This design was run with a modified .lib file in place of the original IHP SG13G2 PDK's. Gate delays, capacitances and power were changed (see the excerpt below), so these are not the results of the original IHP SG13G2. The PDK's .lef, .gds and wire RC files are unchanged.

## src/rtl/encoder_pkg.sv

```systemverilog
// Shared constants and helpers for the sequential priority encoder.
package encoder_pkg;

  localparam int MODE_FIXED = 0;
  localparam int MODE_RR    = 1;

  // Index width for n request lines; never below one bit.
  function automatic int idx_width(input int n);
    return (n < 2) ? 1 : $clog2(n);
  endfunction

endpackage

```

## src/rtl/prio_find.sv

```systemverilog
// Combinational find-first-set over N bits, starting at base and walking
// upward (dir_down=0) or downward (dir_down=1) with wrap-around.
module prio_find
  import encoder_pkg::*;
#(
  parameter int N = 8,
  parameter int W = idx_width(N)
) (
  input  logic [N-1:0] vec,
  input  logic [W-1:0] base,
  input  logic         dir_down,
  output logic         found,
  output logic [W-1:0] idx
);

  int pos;

  // Walk from the farthest offset inward so the nearest set bit wins last.
  always_comb begin
    found = 1'b0;
    idx   = '0;
    pos   = 0;
    for (int k = N - 1; k >= 0; k--) begin
      pos = dir_down ? (int'(base) - k) : (int'(base) + k);
      if (pos < 0)
        pos = pos + N;
      else if (pos >= N)
        pos = pos - N;
      if (vec[W'(pos)]) begin
        found = 1'b1;
        idx   = W'(pos);
      end
    end
  end

endmodule

```

## src/rtl/priority_encoder_seq.sv

```systemverilog
// Captures request bits into a pending set and issues one encoded index per
// cycle, with fixed-priority or round-robin selection and output backpressure.
module priority_encoder_seq
  import encoder_pkg::*;
#(
  parameter int N         = 8,
  parameter int W         = idx_width(N),
  parameter int ARB_MODE  = MODE_FIXED,
  parameter int MSB_FIRST = 1
) (
  input  logic         clk,
  input  logic         rst,
  input  logic [N-1:0] req_in,
  input  logic         req_valid,
  output logic [W-1:0] out_idx,
  output logic         out_valid,
  input  logic         out_ready,
  output logic [N-1:0] pending,
  output logic         overflow,
  output logic         empty
);

  logic [W-1:0] rr_ptr;
  logic [W-1:0] base;
  logic         dir_down;
  logic         found;
  logic [W-1:0] sel;
  logic         issue;
  logic [N-1:0] issue_mask;
  logic [N-1:0] kept;
  logic [N-1:0] captured;

  generate
    if (ARB_MODE == MODE_RR) begin : g_rr
      assign base     = (rr_ptr == W'(N - 1)) ? '0 : rr_ptr + 1'b1;
      assign dir_down = 1'b0;
    end else if (MSB_FIRST != 0) begin : g_msb
      assign base     = W'(N - 1);
      assign dir_down = 1'b1;
    end else begin : g_lsb
      assign base     = '0;
      assign dir_down = 1'b0;
    end
  endgenerate

  prio_find #(.N(N), .W(W)) u_find (
    .vec      (pending),
    .base     (base),
    .dir_down (dir_down),
    .found    (found),
    .idx      (sel)
  );

  // Selection only sees pending from before the edge; same-edge captures wait.
  assign issue = found && (!out_valid || out_ready);

  always_comb begin
    issue_mask = '0;
    if (issue)
      issue_mask[sel] = 1'b1;
  end

  assign kept     = pending & ~issue_mask;
  assign captured = req_valid ? req_in : '0;

  always_ff @(posedge clk) begin
    if (rst) begin
      pending   <= '0;
      out_idx   <= '0;
      out_valid <= 1'b0;
      overflow  <= 1'b0;
      rr_ptr    <= W'(N - 1);
    end else begin
      // A bit issued and re-captured at the same edge is a fresh request.
      pending  <= kept | captured;
      overflow <= |(captured & kept);
      if (issue) begin
        out_idx   <= sel;
        out_valid <= 1'b1;
        rr_ptr    <= sel;
      end else if (out_valid && out_ready) begin
        out_valid <= 1'b0;
      end
    end
  end

  assign empty = (pending == '0) && !out_valid;

endmodule
```

## config.mk

```make
export PLATFORM = ihp-sg13g2
export DESIGN_NAME = priority_encoder_seq
export DESIGN_NICKNAME = d
export VERILOG_FILES = /design/src/rtl/encoder_pkg.sv /design/src/rtl/prio_find.sv /design/src/rtl/priority_encoder_seq.sv
export SDC_FILE = /design/constraint.sdc
export NUM_CORES = 1
export LEC_CHECK = 0
export BUFFER_PORTS_ARGS = -buffer_cell sg13g2_buf_1
export CORE_AREA = 18 18 81 84
export DETAILED_ROUTE_END_ITERATION = 10
export DIE_AREA = 0 0 99 102
export GPL_ROUTABILITY_DRIVEN = 0
export LIB_FILES = /design/modified/sg13g2_stdcell_typ_1p20V_25C.lib
export PLACE_DENSITY = 0.59
export SLEW_MARGIN = 20
export SYNTH_ARGS = -nofsm -noshare
export SYNTH_HDL_FRONTEND = slang
export SYNTH_SLANG_ARGS = --single-unit
```

## constraint.sdc

```tcl
create_clock -name clk -period 1.8 [get_ports clk]
set_input_delay 0.09 -clock clk [delete_from_list [all_inputs] [get_ports clk]]
set_output_delay 0.09 -clock clk [all_outputs]
set_load 0.01 [all_outputs]
```

## ihp-sg13g2_excerpts/config.mk

```make
# Some lines of ihp-sg13g2/config.mk
# The design's config.mk overrides what is set with ?=.
export DONT_USE_CELLS += \
sg13g2_lgcp_1 \
sg13g2_sighold \
sg13g2_slgcp_1 \
sg13g2_dfrbp_2
export IO_PLACER_V ?= Metal2
export IO_PLACER_H ?= Metal3
export MIN_ROUTING_LAYER    ?= Metal2
export MAX_ROUTING_LAYER    ?= Metal5
```

## ihp-sg13g2_excerpts/tech.lef

```lef
# Some lines of ihp-sg13g2/lef/sg13g2_tech.lef
LAYER Metal2
  TYPE ROUTING ;
  DIRECTION VERTICAL ;
  PITCH 0.48 ;
  WIDTH 0.20 ;
END Metal2
LAYER Metal3
  TYPE ROUTING ;
  DIRECTION HORIZONTAL ;
  PITCH 0.42 ;
  WIDTH 0.20 ;
END Metal3
LAYER Metal4
  TYPE ROUTING ;
  DIRECTION VERTICAL ;
  PITCH 0.48 ;
  WIDTH 0.20 ;
END Metal4
LAYER Metal5
  TYPE ROUTING ;
  DIRECTION HORIZONTAL ;
  PITCH 0.42 ;
  WIDTH 0.20 ;
END Metal5
# Some lines of ihp-sg13g2/lef/sg13g2_stdcell.lef
SITE CoreSite
  CLASS CORE ;
  SIZE 0.48 BY 3.78 ;
END CoreSite
```

## ihp-sg13g2_excerpts/setRC.tcl

```tcl
# Some lines of ihp-sg13g2/setRC.tcl
# kohm/um and pF/um, for estimates until the routed wires are extracted.
set_layer_rc -layer Metal2 -resistance 2.53519E-03 -capacitance 1.69121E-04
set_layer_rc -layer Metal3 -resistance 1.54329E-03 -capacitance 1.82832E-04
set_layer_rc -layer Metal4 -resistance 6.31424E-04 -capacitance 1.66454E-04
set_layer_rc -layer Metal5 -resistance 6.84051E-04 -capacitance 8.57431E-05
set_wire_rc -signal -resistance 2.07259E-03 -capacitance 1.73072E-04
set_wire_rc -clock -resistance 2.48603E-03 -capacitance 1.44812E-04
```

## ihp-sg13g2_excerpts/modified/cells.lib

```liberty
/* modified .lib: these are not the original PDK's values */
/* Excerpt of the modified library that the flow read. Cells: for some kinds of gate, the type with
   the most total area after synthesis of the first run. Some cells of the worst setup path after
   layout of the first run are included. Delay tables are given for some arcs of that path, cut to
   the rows and columns near its slews and loads. Further tables are examples, with their first few
   index points only. Other cells, attributes and tables are omitted. */
/* /design/modified/sg13g2_stdcell_typ_1p20V_25C.lib (modified) */
library (sg13g2_stdcell_typ_1p20V_25C) {
  delay_model : table_lookup;
  capacitive_load_unit (1,pf);
  leakage_power_unit : "1pW";
  time_unit : "1ns";
  voltage_unit : "1V";
  nom_voltage : 1.2;
  power_lut_template (POWER_7x7ds1) {
    variable_1 : input_transition_time;
    variable_2 : total_output_net_capacitance;
  }
  lu_table_template (TIMING_DELAY_7x7ds1) {
    variable_1 : input_net_transition;
    variable_2 : total_output_net_capacitance;
  }
  power_lut_template (passive_POWER_7x1ds1) {
    variable_1 : input_transition_time;
  }
  cell (sg13g2_a22oi_1) {
    area : 10.8486;
    cell_leakage_power : 327.721;
    pin (Y) {
      direction : "output";
      function : "!((A1*A2)+(B1*B2))";
      timing () {
        related_pin : "A1";
        timing_sense : negative_unate;
        timing_type : combinational;
        cell_rise (TIMING_DELAY_7x7ds1) {
          index_1 ("0.0186, 0.0966, 0.174");
          index_2 ("0.001, 0.0234, 0.039");
          values ( \
            "0.0600236, 0.205961, 0.306073", \
            "0.0910511, 0.24293, 0.343456", \
            "0.109502, 0.273703, 0.375128" \
          );
        }
      }
      internal_power () {
        related_pin : "B2";
        rise_power (POWER_7x7ds1) {
          index_1 ("0.0186, 0.0966");
          index_2 ("0.001, 0.0234, 0.039");
          values ( \
            "0.00276063, 0.00302131, 0.00300873", \
            "0.00247813, 0.00278008, 0.00284454" \
          );
        }
      }
    }
    pin (A1) {
      direction : "input";
      capacitance : 0.0030105;
    }
    pin (A2) {
      direction : "input";
      capacitance : 0.00300282;
    }
    pin (B1) {
      direction : "input";
      capacitance : 0.00294673;
    }
    pin (B2) {
      direction : "input";
      capacitance : 0.00292493;
    }
  }
  cell (sg13g2_and2_1) {
    area : 9.072;
    cell_leakage_power : 174.765;
    pin (X) {
      direction : "output";
      function : "(A*B)";
      timing () {
        related_pin : "A";
        timing_sense : positive_unate;
        timing_type : combinational;
        cell_rise (TIMING_DELAY_7x7ds1) {
          index_1 ("0.0186, 0.0966");
          index_2 ("0.001, 0.0234, 0.039");
          values ( \
            "0.0755791, 0.153993, 0.203815", \
            "0.112275, 0.191799, 0.241534" \
          );
        }
      }
    }
    pin (A) {
      direction : "input";
      capacitance : 0.00251713;
    }
    pin (B) {
      direction : "input";
      capacitance : 0.00251076;
    }
  }
  cell (sg13g2_buf_1) {
    area : 7.2576;
    cell_leakage_power : 193.055;
    pin (X) {
      direction : "output";
      function : "A";
      timing () {
        related_pin : "A";
        timing_sense : positive_unate;
        timing_type : combinational;
        cell_rise (TIMING_DELAY_7x7ds1) {
          index_1 ("0.0966, 0.174");
          index_2 ("0.001, 0.0234, 0.039");
          values ( \
            "0.0962502, 0.173104, 0.223735", \
            "0.120394, 0.198104, 0.248638" \
          );
        }
      }
    }
    pin (A) {
      direction : "input";
      capacitance : 0.00235393;
    }
  }
  cell (sg13g2_dfrbpq_1) {
    area : 48.9888;
    cell_leakage_power : 1271.18;
    pin (Q) {
      direction : "output";
      function : "IQ";
      timing () {
        related_pin : "CLK";
        timing_sense : non_unate;
        timing_type : rising_edge;
        cell_fall (TIMING_DELAY_7x7ds1) {
          index_1 ("0.0186, 0.0966");
          index_2 ("0.0234, 0.039");
          values ( \
            "0.351318, 0.409468", \
            "0.414713, 0.473093" \
          );
        }
      }
    }
    pin (CLK) {
      direction : "input";
      capacitance : 0.0026312;
      internal_power () {
        rise_power (passive_POWER_7x1ds1) {
          index_1 ("0.0186, 0.0966");
          values ( \
            "0.00762229, 0.00735574" \
          );
        }
      }
    }
    pin (D) {
      direction : "input";
      capacitance : 0.00134864;
    }
    pin (RESET_B) {
      direction : "input";
      capacitance : 0.00483233;
    }
    ff (IQ,IQN) {
      clear : "RESET_B'";
      clocked_on : "CLK";
      next_state : "D";
    }
  }
  cell (sg13g2_inv_1) {
    area : 5.4432;
    cell_leakage_power : 117.186;
    pin (Y) {
      direction : "output";
      function : "!(A)";
      timing () {
        related_pin : "A";
        timing_sense : negative_unate;
        timing_type : combinational;
        cell_rise (TIMING_DELAY_7x7ds1) {
          index_1 ("0.0186, 0.0966, 0.174");
          index_2 ("0.001, 0.0234");
          values ( \
            "0.0403068, 0.166398", \
            "0.0780735, 0.249663", \
            "0.0969402, 0.315619" \
          );
        }
      }
    }
    pin (A) {
      direction : "input";
      capacitance : 0.00286745;
    }
  }
  cell (sg13g2_nand2_1) {
    area : 7.2576;
    cell_leakage_power : 150.304;
    pin (Y) {
      direction : "output";
      function : "!(A*B)";
    }
    pin (A) {
      direction : "input";
      capacitance : 0.00279935;
    }
    pin (B) {
      direction : "input";
      capacitance : 0.00288878;
    }
  }
  cell (sg13g2_nand3_1) {
    area : 9.072;
    pin (Y) {
      direction : "output";
      function : "!(A*B*C)";
      timing () {
        related_pin : "C";
        timing_sense : negative_unate;
        timing_type : combinational;
        cell_fall (TIMING_DELAY_7x7ds1) {
          index_1 ("0.0966, 0.174");
          index_2 ("0.001, 0.0234");
          values ( \
            "0.160812, 0.4341", \
            "0.193785, 0.485355" \
          );
        }
      }
    }
    pin (A) {
      direction : "input";
      capacitance : 0.00279338;
    }
    pin (B) {
      direction : "input";
      capacitance : 0.00291921;
    }
    pin (C) {
      direction : "input";
      capacitance : 0.00288979;
    }
  }
  cell (sg13g2_nor2_1) {
    area : 7.2576;
    cell_leakage_power : 194.041;
    pin (Y) {
      direction : "output";
      function : "!(A+B)";
      timing () {
        related_pin : "B";
        timing_sense : negative_unate;
        timing_type : combinational;
        cell_rise (TIMING_DELAY_7x7ds1) {
          index_1 ("0.0966, 0.174");
          index_2 ("0.001, 0.0234");
          values ( \
            "0.0629838, 0.219443", \
            "0.0763281, 0.255365" \
          );
        }
      }
      internal_power () {
        related_pin : "B";
        rise_power (POWER_7x7ds1) {
          index_1 ("0.0186, 0.0966");
          index_2 ("0.001, 0.0234");
          values ( \
            "0.00135263, 0.00160562", \
            "0.00130212, 0.00145224" \
          );
        }
      }
    }
    pin (A) {
      direction : "input";
      capacitance : 0.00301027;
    }
    pin (B) {
      direction : "input";
      capacitance : 0.00288987;
    }
  }
  cell (sg13g2_nor4_1) {
    area : 10.8864;
    pin (Y) {
      direction : "output";
      function : "!(A+B+C+D)";
      timing () {
        related_pin : "D";
        timing_sense : negative_unate;
        timing_type : combinational;
        cell_rise (TIMING_DELAY_7x7ds1) {
          index_1 ("0.0966, 0.174");
          index_2 ("0.001, 0.0234");
          values ( \
            "0.1034, 0.395453", \
            "0.123916, 0.424723" \
          );
        }
      }
    }
    pin (A) {
      direction : "input";
      capacitance : 0.00295688;
    }
    pin (B) {
      direction : "input";
      capacitance : 0.00297297;
    }
    pin (C) {
      direction : "input";
      capacitance : 0.00294261;
    }
    pin (D) {
      direction : "input";
      capacitance : 0.00280426;
    }
  }
  cell (sg13g2_o21ai_1) {
    area : 9.072;
    cell_leakage_power : 231.751;
    pin (Y) {
      direction : "output";
      function : "!((A1+A2)*B1)";
      timing () {
        related_pin : "A1";
        timing_sense : negative_unate;
        timing_type : combinational;
        cell_rise (TIMING_DELAY_7x7ds1) {
          index_1 ("0.0186, 0.0966");
          index_2 ("0.001, 0.0234, 0.039");
          values ( \
            "0.113631, 0.380166, 0.562673", \
            "0.162092, 0.435254, 0.618242" \
          );
        }
      }
    }
    pin (A1) {
      direction : "input";
      capacitance : 0.0030344;
    }
    pin (A2) {
      direction : "input";
      capacitance : 0.00300654;
    }
    pin (B1) {
      direction : "input";
      capacitance : 0.00288867;
    }
  }
  cell (sg13g2_tiehi) {
    area : 7.2576;
    cell_leakage_power : 85.9378;
    pin (L_HI) {
      direction : "output";
      function : "1";
    }
  }
}
```

(results with the modified .lib)
# --- Cells and area after synthesis of the first run, for the excerpt's cell types ---
synth_cell_usage:
  columns: ["lib_cell", "n", "total_area_um2"]
  rows:
  - ["dfrbpq_1", 12, 587.9]
  - ["a22oi_1", 7, 75.9]
  - ["nor2_1", 10, 72.6]
  - ["o21ai_1", 5, 45.4]
  - ["nand2_1", 3, 21.8]
  - ["and2_1", 2, 18.1]
  - ["nand3_1", 2, 18.1]
  - ["buf_1", 2, 14.5]
  - ["nor4_1", 1, 10.9]
  - ["tiehi", 1, 7.3]
  - ["inv_1", 1, 5.4]
  - ["types not in the excerpt (10)", 19, 194.1]
  - ["all cells", 65, 1072.0]

# --- Cell delays on the worst setup path of the routed design of the first run ---
# With extracted wires. A load is pins plus wire; the timer also models wire resistance, so a delay can differ from the table's value at that load.
layout_path_start:
  kind: "register to output"
  launch_clock_arrival_ns: 0.1977
layout_arcs:
  columns: ["lib_cell", "arc", "edge_in_out", "wire_delay_in_ns", "input_slew_ns", "load_pF", "cell_delay_ns", "out_arrival_ns"]
  rows:
  - ["dfrbpq_1", "CLK -> Q", "rise -> fall", 0.0000, 0.0749, 0.0255, 0.4049, 0.6026]
  - ["nor2_1", "B -> Y", "fall -> rise", 0.0002, 0.1412, 0.0125, 0.1575, 0.7603]
  - ["nand3_1", "C -> Y", "rise -> fall", 0.0001, 0.1440, 0.0058, 0.2417, 1.0021]
  - ["nor4_1", "D -> Y", "fall -> rise", 0.0000, 0.1561, 0.0030, 0.1464, 1.1485]
  - ["buf_1", "A -> X", "rise -> rise", 0.0000, 0.1413, 0.0129, 0.1511, 1.2996]
layout_capture:
  arrival_ns: 1.2998
  required_ns: 1.7100
  slack_ns: 0.4102

(results with the modified .lib)
==> run metrics, run 1 <==
status=completed; crit-path leading delay family=simple AND/OR/NAND/NOR gates; Worst path slowest cell=dfrbpq_1; max-fanout violation count=0; pre-CTS setup slack=0.5204 ns; Syn Area/Cell=between 15 and 20 um^2; peak supply drop=1480 uV; Inserted Diodes=0; Setup Skew=approximately 0.0036 ns; Post-DP HPWL=1.903 mm; Leak=261.1 nW; n_taps=0; CP Capture Type=output port; Clk pin slew, worst setup/hold paths=0.07 ns; post-synthesis cell type count=21; DRT iter0 DRCs=49; mux cell area share after synthesis=0%; Mapped Area=1072 um^2; # port buffers=24; Worst Max-Slew Pin Slew=roughly 0.22 ns; DR DRC count=0; area delta synth->final=26.23%; power per cell area=around 300 nW/um^2; num rows=17; initial core utilization=26.74%; CP Data Arrival Time=1.30 ns; Syn Inst Count=between 60 and 70; Hold Buf Count CTS=0; Die X=99 um; CTS tree=built; simple-gate share of the synthesized area=21.33%; Seq/Total Area, Yosys=54.84%; Layout fillers=between 200 and 300; clock buffer depth=2; CP Max Fanout=7; min-delay worst type=in2reg; Tmin final=1.390 ns; largest family of logic cells by synthesized area=simple AND/OR/NAND/NOR gates; RSZ-0062 raised after global routing=false; placed cell count=100; root buffer cell=buf_2; setup violators final=0; post-route ant nets=0; Slew Limit Fails=0; core area=4010 um^2; share of layout cells above drive strength 1=slightly below 6%; GRT Util Overall=under 10%; CP cell instances=nor2_1, nand3_1, nor4_1, buf_1; vias per cell=around 5.5; slew margin rel.=91.41%; Yosys warning count=1; DIE HEIGHT=~100 um; compound-cell area share of the yosys netlist=between 20% and 30%; Layout Cells excl Fill=103; TNS Setup=0 ns; CP peak stage delay=~0.4 ns; via count of the first global-routing pass=608; worst skew pair latency=0.20 ns; post-cts resize count=0; setup bufs post-CTS=0; setup ws final=0.4102 ns; Critical Path RT=1.71 ns; #FFs+latches synth=12; DR pass1 iterations=4; fin crit share=around 77%; initial antenna violation count=0; critical path class=reg2out; Max Clock Freq=0.7195 GHz; H-tree depth=1; I/O pin count=26; total length of routed wires=about 2.3 mm; Tot Pwr=410.1 uW; XOR/XNOR share of the synthesized area=0%; nets@finish=117; Buf/Inv on CP=1; largest net degree at the start of global routing=8; clock sinks=12; Placed Instance Area=about 1300 um^2; Final Instance Area=about 1400 um^2; Die ar.=10100 um^2; CTS buffer count=3; global route overflow=0; first-pass GRT wire length=3.664 mm; final hold viol count=0; max cap viols=0; DR WL/cell=22.10 um; CP Launch Type=flop; Vias=565
-- worst paths after layout --
check                                            start  slack [ns]  cells past startpoint                     to
worst max-delay path             pending[1]$_SDFF_PP0_        0.41                      4                  empty
worst min-delay path                         req_in[7]        0.13                      3  pending[7]$_SDFF_PP0_
worst min register to register   pending[7]$_SDFF_PP0_        0.51                      2  pending[7]$_SDFF_PP0_
worst max register to register  out_valid$_SDFFE_PP0P_        0.45                      4    overflow$_SDFF_PP0_
-- placed cells by master, fill, tap and decap left out, types with 2 or more instances in the layout --
cell type   n
buf_1      26
dfrbpq_1   12
tiehi      12
nor2_1     10
a21oi_1     8
a22oi_1     7
o21ai_1     5
nand2_1     3
buf_2       3
nand3_1     2
nand2b_1    2
nor2b_1     2
and2_1      2
-- routing by layer --
layer   vias to the layer above  share of wire (%)  GRT usage (%)  routed length (um)
Metal4                        0                1.1              0                  24
Metal1                      301                  -              -                   -
Metal5                        -                  0              0                   0
Metal3                       10                 43          4.831                 973
Metal2                      254                 56          9.544                1278
-- worst register-to-register path: cells and delay by family, from the launching register on --
family	cells	stage delay, ns
flops	1	0.40
compound gates	3	0.49
simple gates	1	0.26
-- through the flow --
| step | utilization, % | hold WS (ns) |
|---|---|---|
| after floorplan | - | 0.1688 |
| after global placement | 33.08 | 0.3464 |
| after detailed placement | 33.08 | 0.3512 |
| after CTS | 33.76 | 0.1300 |
| after global routing | 33.76 | 0.1336 |
| final | 33.76 | 0.1303 |
-- where the power goes --
group	switching, mW	internal, mW
clock network	0.0511	0.0296
logic	0.0362	0.0223
registers	0.0103	0.260
total	0.0976	0.312
-- synthesized netlist by cell type, drive strengths merged --
library cell,number,area [um^2]
nor2,11,83.46
a22oi,7,75.94
and2,2,18.14
buf,2,14.52
o21ai,5,45.36
a221oi,1,14.52
nor2b,3,30.84
nand2b,3,32.66
dfrbpq,12,587.9
nand3,2,18.14
nor4,1,10.89
tielo,1,7.258
nand3b,1,12.70
a21o,1,12.70
a21oi,8,72.58
inv,1,5.443
nand2,3,21.77
tiehi,1,7.258
-- area by class of cell --
class | count | area (um^2) | area share [%]
Inverter | 1 | 5.443 | 0.4021
Tie cell | 13 | 94.35 | 6.971
Clock buffer | 3 | 27.22 | 2.011
Multi-Input combinational cell | 48 | 450.0 | 33.24
Sequential cell | 12 | 587.9 | 43.43
Timing Repair Buffer | 26 | 188.7 | 13.94
-- state kept, by name, summed over array words and instances (netlist names) --
register	count
out_idx	2
overflow	1
out_valid	1
pending	8
-- logic make-up (layout without fill, tap and decap cells) --
kind of cell | after synthesis | in the layout
flip-flops | 12 | 12
AO/OA/AOI/OAI | 22 | 22
AND/OR/NAND/NOR | 26 | 26
buffers and inverters | 3 | 30
other | 2 | 13
Power figures use the tool's default switching activity.
==> inputs of run 2 (changes only) <==
==> constraint.sdc (replaced) <==
create_clock -name clk -period 1.37 [get_ports clk]
set_input_delay 0.0685 -clock clk [delete_from_list [all_inputs] [get_ports clk]]
set_output_delay 0.0685 -clock clk [all_outputs]
set_load 0.01 [all_outputs]
(results with the modified .lib)
==> run 2 against run 1 <==
  * Clock skew is 0.0047 ns higher
  * Critical path depth stayed put
  * Power grew 35%
  * Core utilization grew 2.3 points
  * Final area rose by 6.7%
  * Sequential cell count is the same
  * Final cell count is 11% higher
  * Register-to-register slack got worse by 0.31 ns
  * Worst hold slack lost 0.019 ns
  * Die area unchanged
  * Sequential share of layout area is 2.2 points lower
  * Largest power group unchanged
==> run metrics, run 2 (same netlist as run 1, synthesis figures left out) <==
status=completed (unchanged); CTS buffer count=3 (unchanged); Hold Buf Count CTS=0 (unchanged); Critical Path RT=1.30 ns (was 1.71 ns); post-route ant nets=0 (unchanged); vias per cell=5.342 (was 5.485); Worst Max-Slew Pin Slew=0.2244 ns (was 0.2155 ns); nets@finish=128 (was 117); setup violators final=0 (unchanged); Metal3 WL=1.022 mm (was 973 um); CP cell instances=nor2_2, nand3_1, nor4_1, buf_1 (was nor2_1, nand3_1, nor4_1, buf_1); final hold viol count=0 (unchanged); peak supply drop=1453 uV (was 1480 uV); Die ar.=10100 um^2 (unchanged); Setup Skew=0.008270 ns (was 0.003576 ns); Metal2 wire length=1.512 mm (was 1.278 mm); share of layout cells above drive strength 1=9.649% (was 5.825%); area delta synth->final=34.69% (was 26.23%); first-pass GRT wire length=3.852 mm (was 3.664 mm); worst hold margin=0.1118 ns (was 0.1303 ns); max cap viols=0 (unchanged); commonest non-fill, non-tap cells in the layout=37 x buf_1, 12 x tiehi, 9 x nor2_1, 8 x a21oi_1, 8 x dfrbpq_1 (was 26 x buf_1, 12 x dfrbpq_1, 12 x tiehi, 10 x nor2_1, 8 x a21oi_1); Slew Limit Fails=0 (unchanged); Metal4 WL post-DR=57 um (was 24 um); Vias=609 (was 565); largest net degree at the start of global routing=8 (unchanged); # port buffers=24 (unchanged); DR WL/cell=22.73 um (was 22.10 um); power per cell area=382.6 nW/um^2 (was 303.0 nW/um^2); total length of routed wires=2.591 mm (was 2.276 mm); Int Power=416.1 uW (was 312.2 uW); max FFs per register=8 (unchanged); DR pass1 iterations=4 (unchanged); Die X=99 um (unchanged); most common cell after layout, fill and taps aside=buf_1 (unchanged); area of the multi-input gates=453.6 um^2 (was 450.0 um^2); min-delay worst type=in2reg (unchanged); Tmin final=around 1.3 ns; via count of the first global-routing pass=567 (was 608); clock sinks=12 (unchanged); Reg with most FFs=pending (unchanged); Reg area=595.1 um^2 (was 587.9 um^2); slew margin rel.=91.05% (was 91.41%); GRT Util Overall=3.567% (was 3.473%); num rows=17 (unchanged); n_taps=0 (unchanged); root buffer cell=buf_2 (unchanged); Inserted Diodes=0 (unchanged); Clk pin slew, worst setup/hold paths=0.08 ns (was 0.07 ns); core area=4010 um^2 (unchanged); Post-DP HPWL=1.931 mm (was 1.903 mm); CP peak stage delay=0.38 ns (was 0.40 ns); register share of total power=64.1% (was 66.0%); CTS tree=built (unchanged); Worst path slowest cell=dfrbpq_2 (was dfrbpq_1); largest registers=pending (8), out_idx (2) (unchanged); H-tree depth=1 (unchanged); CP Launch Type=flop (unchanged); Leak=248.9 nW (was 261.1 nW); clock buffer depth=2 (unchanged); Net Sw Frac=24.65% (was 23.81%); max-fanout violation count=0 (unchanged); clock power share=20.0% (was 19.7%); fin crit share=91.32%; worst skew pair latency=0.20 ns (about the same); DRT iter0 DRCs=43 (was 49); CP Capture Type=output port (unchanged); TNS Setup=0 ns (unchanged); DIE HEIGHT=102 um (unchanged); Max Clock Freq=0.7993 GHz; critical path class=reg2out (unchanged); CP Data Arrival Time=1.18 ns (was 1.30 ns); I/O pin count=26 (unchanged); Comb power frac=15.9% (was 14.3%); initial antenna violation count=0 (unchanged); global route overflow=0 (unchanged); CP Max Fanout=5 (was 7); initial core utilization=26.74% (unchanged); Net Switching=136.2 uW (was 97.64 uW); Layout fillers=284 (was 270); DR DRC count=0 (unchanged)
## run 2: area by class of cell
cell class              count  area share, %
clock buffers               3          1.884
inverters                   1         0.3769
multi-input cells          48          31.41
flip-flops and latches     12          41.21
tie cells                  13          6.533
repair buffers             37          18.59
## run 2: worst max-delay path: cells and delay by family (launching register included)
family | cells | cell delay (ns)
simple gates | 3 | 0.45
flops | 1 | 0.38
buf+inv | 1 | 0.15
## run 2: worst paths after layout
check                              start                     to  slack, ns  depth (start not counted)
setup reg to reg  out_valid$_SDFFE_PP0P_    overflow$_SDFF_PP0_       0.14                          4
hold / removal                       rst  pending[2]$_SDFF_PP0_       0.11                          2
setup / recovery   pending[2]$_SDFF_PP0_                  empty       0.12                          4
hold reg to reg    pending[7]$_SDFF_PP0_  pending[7]$_SDFF_PP0_       0.51                          2
## run 2: per-layer routing
layer   vias up  part of all wire, %  global-route usage (%)
Metal1      323                    -                       -
Metal2      270                   58                   9.685
Metal3       16                   39                   5.054
Metal4        0                  2.2                       0
Metal5        -                    0                       0
## run 2: power groups by stage
stage | sequential, mW | combinational (mW) | clock (mW)
after floorplan | 0.364 | 0.0389 | 0
after global placement | 0.361 | 0.0781 | 0
after detailed placement | 0.361 | 0.0787 | 0
after CTS | 0.354 | 0.0796 | 0.117
after global routing | 0.356 | 0.0998 | 0.126
final | 0.354 | 0.0878 | 0.111
## run 2: stage by stage
step                instance area [um^2]  worst slack (ns)  utilization (%)  std cells  power (mW)
floorplan                           1152            0.2099                -         76      0.4031
global placement                    1334            0.1704            33.26        101      0.4387
detailed placement                  1334            0.1248            33.26        101      0.4399
CTS                                 1364          0.001148            34.03        104      0.5502
global route                        1444        -0.0009747            36.02        114      0.5817
finish                              1444            0.1189            36.02        114      0.5526
## run 2: timing repair
action / CTS / global route
pin swaps: 0 / 3
setup endpoints to repair: 1 / 3
gates cloned: 0 / 0
setup buffers: 0 / 10
gates resized for setup: 2 / 3
==> inputs of run 3 (changes only) <==
==> constraint.sdc (replaced) <==
create_clock -name clk -period 1.55 [get_ports clk]
set_input_delay 0.0775 -clock clk [delete_from_list [all_inputs] [get_ports clk]]
set_output_delay 0.0775 -clock clk [all_outputs]
set_load 0.005 [all_outputs]
(results with the modified .lib)
==> run 3 against run 2 <==
  * Highest routed layer unchanged
  * Worst hold slack better by 0.0098 ns
  * Sequential power is 11% lower
  * Final area is 6.3% lower
  * Die area stayed put
  * Largest cell class unchanged
  * Power is 15% lower
  * Clock power is 18% lower
  * Via count is 6.6% lower
  * Routed wire length is 9.5% lower
  * Setup slack better by 0.071 ns
  * Critical path type is now reg2reg
  * Combinational power is 27% lower
==> run metrics, run 3 (same netlist as run 1, synthesis figures left out) <==
Reg with most FFs=pending (unchanged); area delta synth->final=26.23% (was 34.69%); Final Instance Area=1354 um^2 (was 1444 um^2); final hold viol count=0 (unchanged); via count of the first global-routing pass=588 (was 567); Die ar.=10100 um^2 (unchanged); CP Max Fanout=6 (was 5); Max Clock Freq=0.7352 GHz; root buffer cell=buf_2 (unchanged); n_taps=0 (unchanged); Critical Path RT=1.53 ns (was 1.30 ns); DR WL/cell=22.78 um (was 22.73 um); power per cell area=346.6 nW/um^2 (was 382.6 nW/um^2); RSZ-0062 raised after global routing=false; max-fanout violation count=0 (unchanged); Metal4 WL post-DR=19 um (was 57 um); TNS Setup=0 ns (unchanged); Leak=259.3 nW (was 248.9 nW); first-pass GRT wire length=3.801 mm (was 3.852 mm); Inserted Diodes=0 (unchanged); largest net degree at the start of global routing=8 (unchanged); H-tree depth=1 (unchanged); Tmin final=approximately 1.4 ns; core area=4010 um^2 (unchanged); Clk pin slew, worst setup/hold paths=0.07 ns (was 0.08 ns); CP Capture Type=flop (was output port); total length of routed wires=2.346 mm (was 2.591 mm); CP Data Arrival Time=1.35 ns (was 1.18 ns); CTS buffer count=3 (unchanged); initial core utilization=26.74% (unchanged); clock buffer depth=2 (unchanged); initial antenna violation count=0 (unchanged); post-cts resize count=0 (was 2); vias per cell=5.524 (was 5.342); Die X=99 um (unchanged); commonest non-fill, non-tap cells in the layout=26 x buf_1, 12 x dfrbpq_1, 12 x tiehi, 10 x nor2_1, 8 x a21oi_1 (was 37 x buf_1, 12 x tiehi, 9 x nor2_1, 8 x a21oi_1, 8 x dfrbpq_1); DR pass1 iterations=4 (unchanged); RR Startpoint=out_valid$_SDFFE_PP0P_ (unchanged); Slew Limit Fails=0 (unchanged); worst skew pair latency=0.19 ns (was 0.20 ns); # port buffers=24 (unchanged); share of layout cells above drive strength 1=5.825% (was 9.649%); slew margin rel.=91.07% (was 91.05%); CP Launch Type=flop (unchanged); status=completed (unchanged); DRT iter0 DRCs=40 (was 43); I/O pin count=26 (unchanged); Metal2 wire length=1.317 mm (was 1.512 mm); worst hold path startpoint=req_in[6] (was rst); CP Launch Point=out_valid$_SDFFE_PP0P_ (was pending[2]$_SDFF_PP0_); max FFs per register=8 (unchanged); post-route ant nets=0 (unchanged); DIE HEIGHT=102 um (unchanged); max cap viols=0 (unchanged); clock sinks=12 (unchanged); largest registers=pending (8), out_idx (2) (unchanged); CTS tree=built (unchanged); DR DRC count=0 (unchanged); global route overflow=0 (unchanged); Metal3 WL=1.009 mm (was 1.022 mm); num rows=17 (unchanged); fin crit share=87.75%; Post-DP HPWL=1.945 mm (was 1.931 mm); GRT Util Overall=3.494% (was 3.567%); nets@finish=117 (was 128); Placed Instance Area=1326 um^2 (was 1334 um^2); min-delay worst type=in2reg (unchanged); Setup Skew=0.002057 ns (was 0.008270 ns); setup bufs post-CTS=0 (unchanged); peak supply drop=2170 uV (was 1453 uV); Hold Buf Count CTS=0 (unchanged); Vias=569 (was 609); critical path class=reg2reg (was reg2out); setup violators final=0 (unchanged); most common cell after layout, fill and taps aside=buf_1 (unchanged); Worst Max-Slew Pin Slew=0.2240 ns (was 0.2244 ns)
run 3: path summary, 6_finish.rpt:
path	to	slack (ns)	depth (start not counted)
worst max register to register	overflow$_SDFF_PP0_	0.19	4
worst min-delay path	pending[6]$_SDFF_PP0_	0.12	3
worst min register to register	pending[7]$_SDFF_PP0_	0.51	2
worst max-delay path	overflow$_SDFF_PP0_	0.19	4
run 3: stage by stage:
| step | instances | hold slack, ns | setup slack, ns | utilization, % | power [mW] |
|---|---|---|---|---|---|
| 5_1_grt | 103 | 0.1251 | 0.05111 | 33.76 | 0.4967 |
| 2_1_floorplan | 76 | 0.1563 | 0.4367 | - | 0.3519 |
| 3_5_place_dp | 100 | 0.3353 | 0.2598 | 33.08 | 0.3845 |
| 6_report | 103 | 0.1216 | 0.1899 | 33.76 | 0.4692 |
| 4_1_cts | 103 | 0.1123 | 0.1755 | 33.76 | 0.4728 |
| 3_3_place_gp | 100 | 0.3339 | 0.3353 | 33.08 | 0.3826 |
run 3: layout make-up:
cell class / count / area (um^2)
multi-input combinational: 48 / 450.0
fill: 277 / 2656
inverter: 1 / 5.443
timing repair buffer: 26 / 188.7
sequential: 12 / 587.9
clock buffer: 3 / 27.22
tie: 13 / 94.35
run 3: report_power, final:
part,switching [mW],total (mW),internal [mW]
Sequential,0.0121,0.315,0.302
Clock,0.0560,0.0906,0.0343
Combinational,0.0382,0.0640,0.0258
run 3: routing by layer:
metal   part of all wire (%)  track usage (%)
Metal5                     0                0
Metal2                    56            9.591
Metal3                    43            4.868
Metal4                  0.81                0
run 3: worst max-delay path, stage by stage (launching register included):
cell,delay [ns]
dfrbpq_1,0.39
nand2b_2,0.25
o21ai_1,0.28
a221oi_1,0.14
a21oi_1,0.09
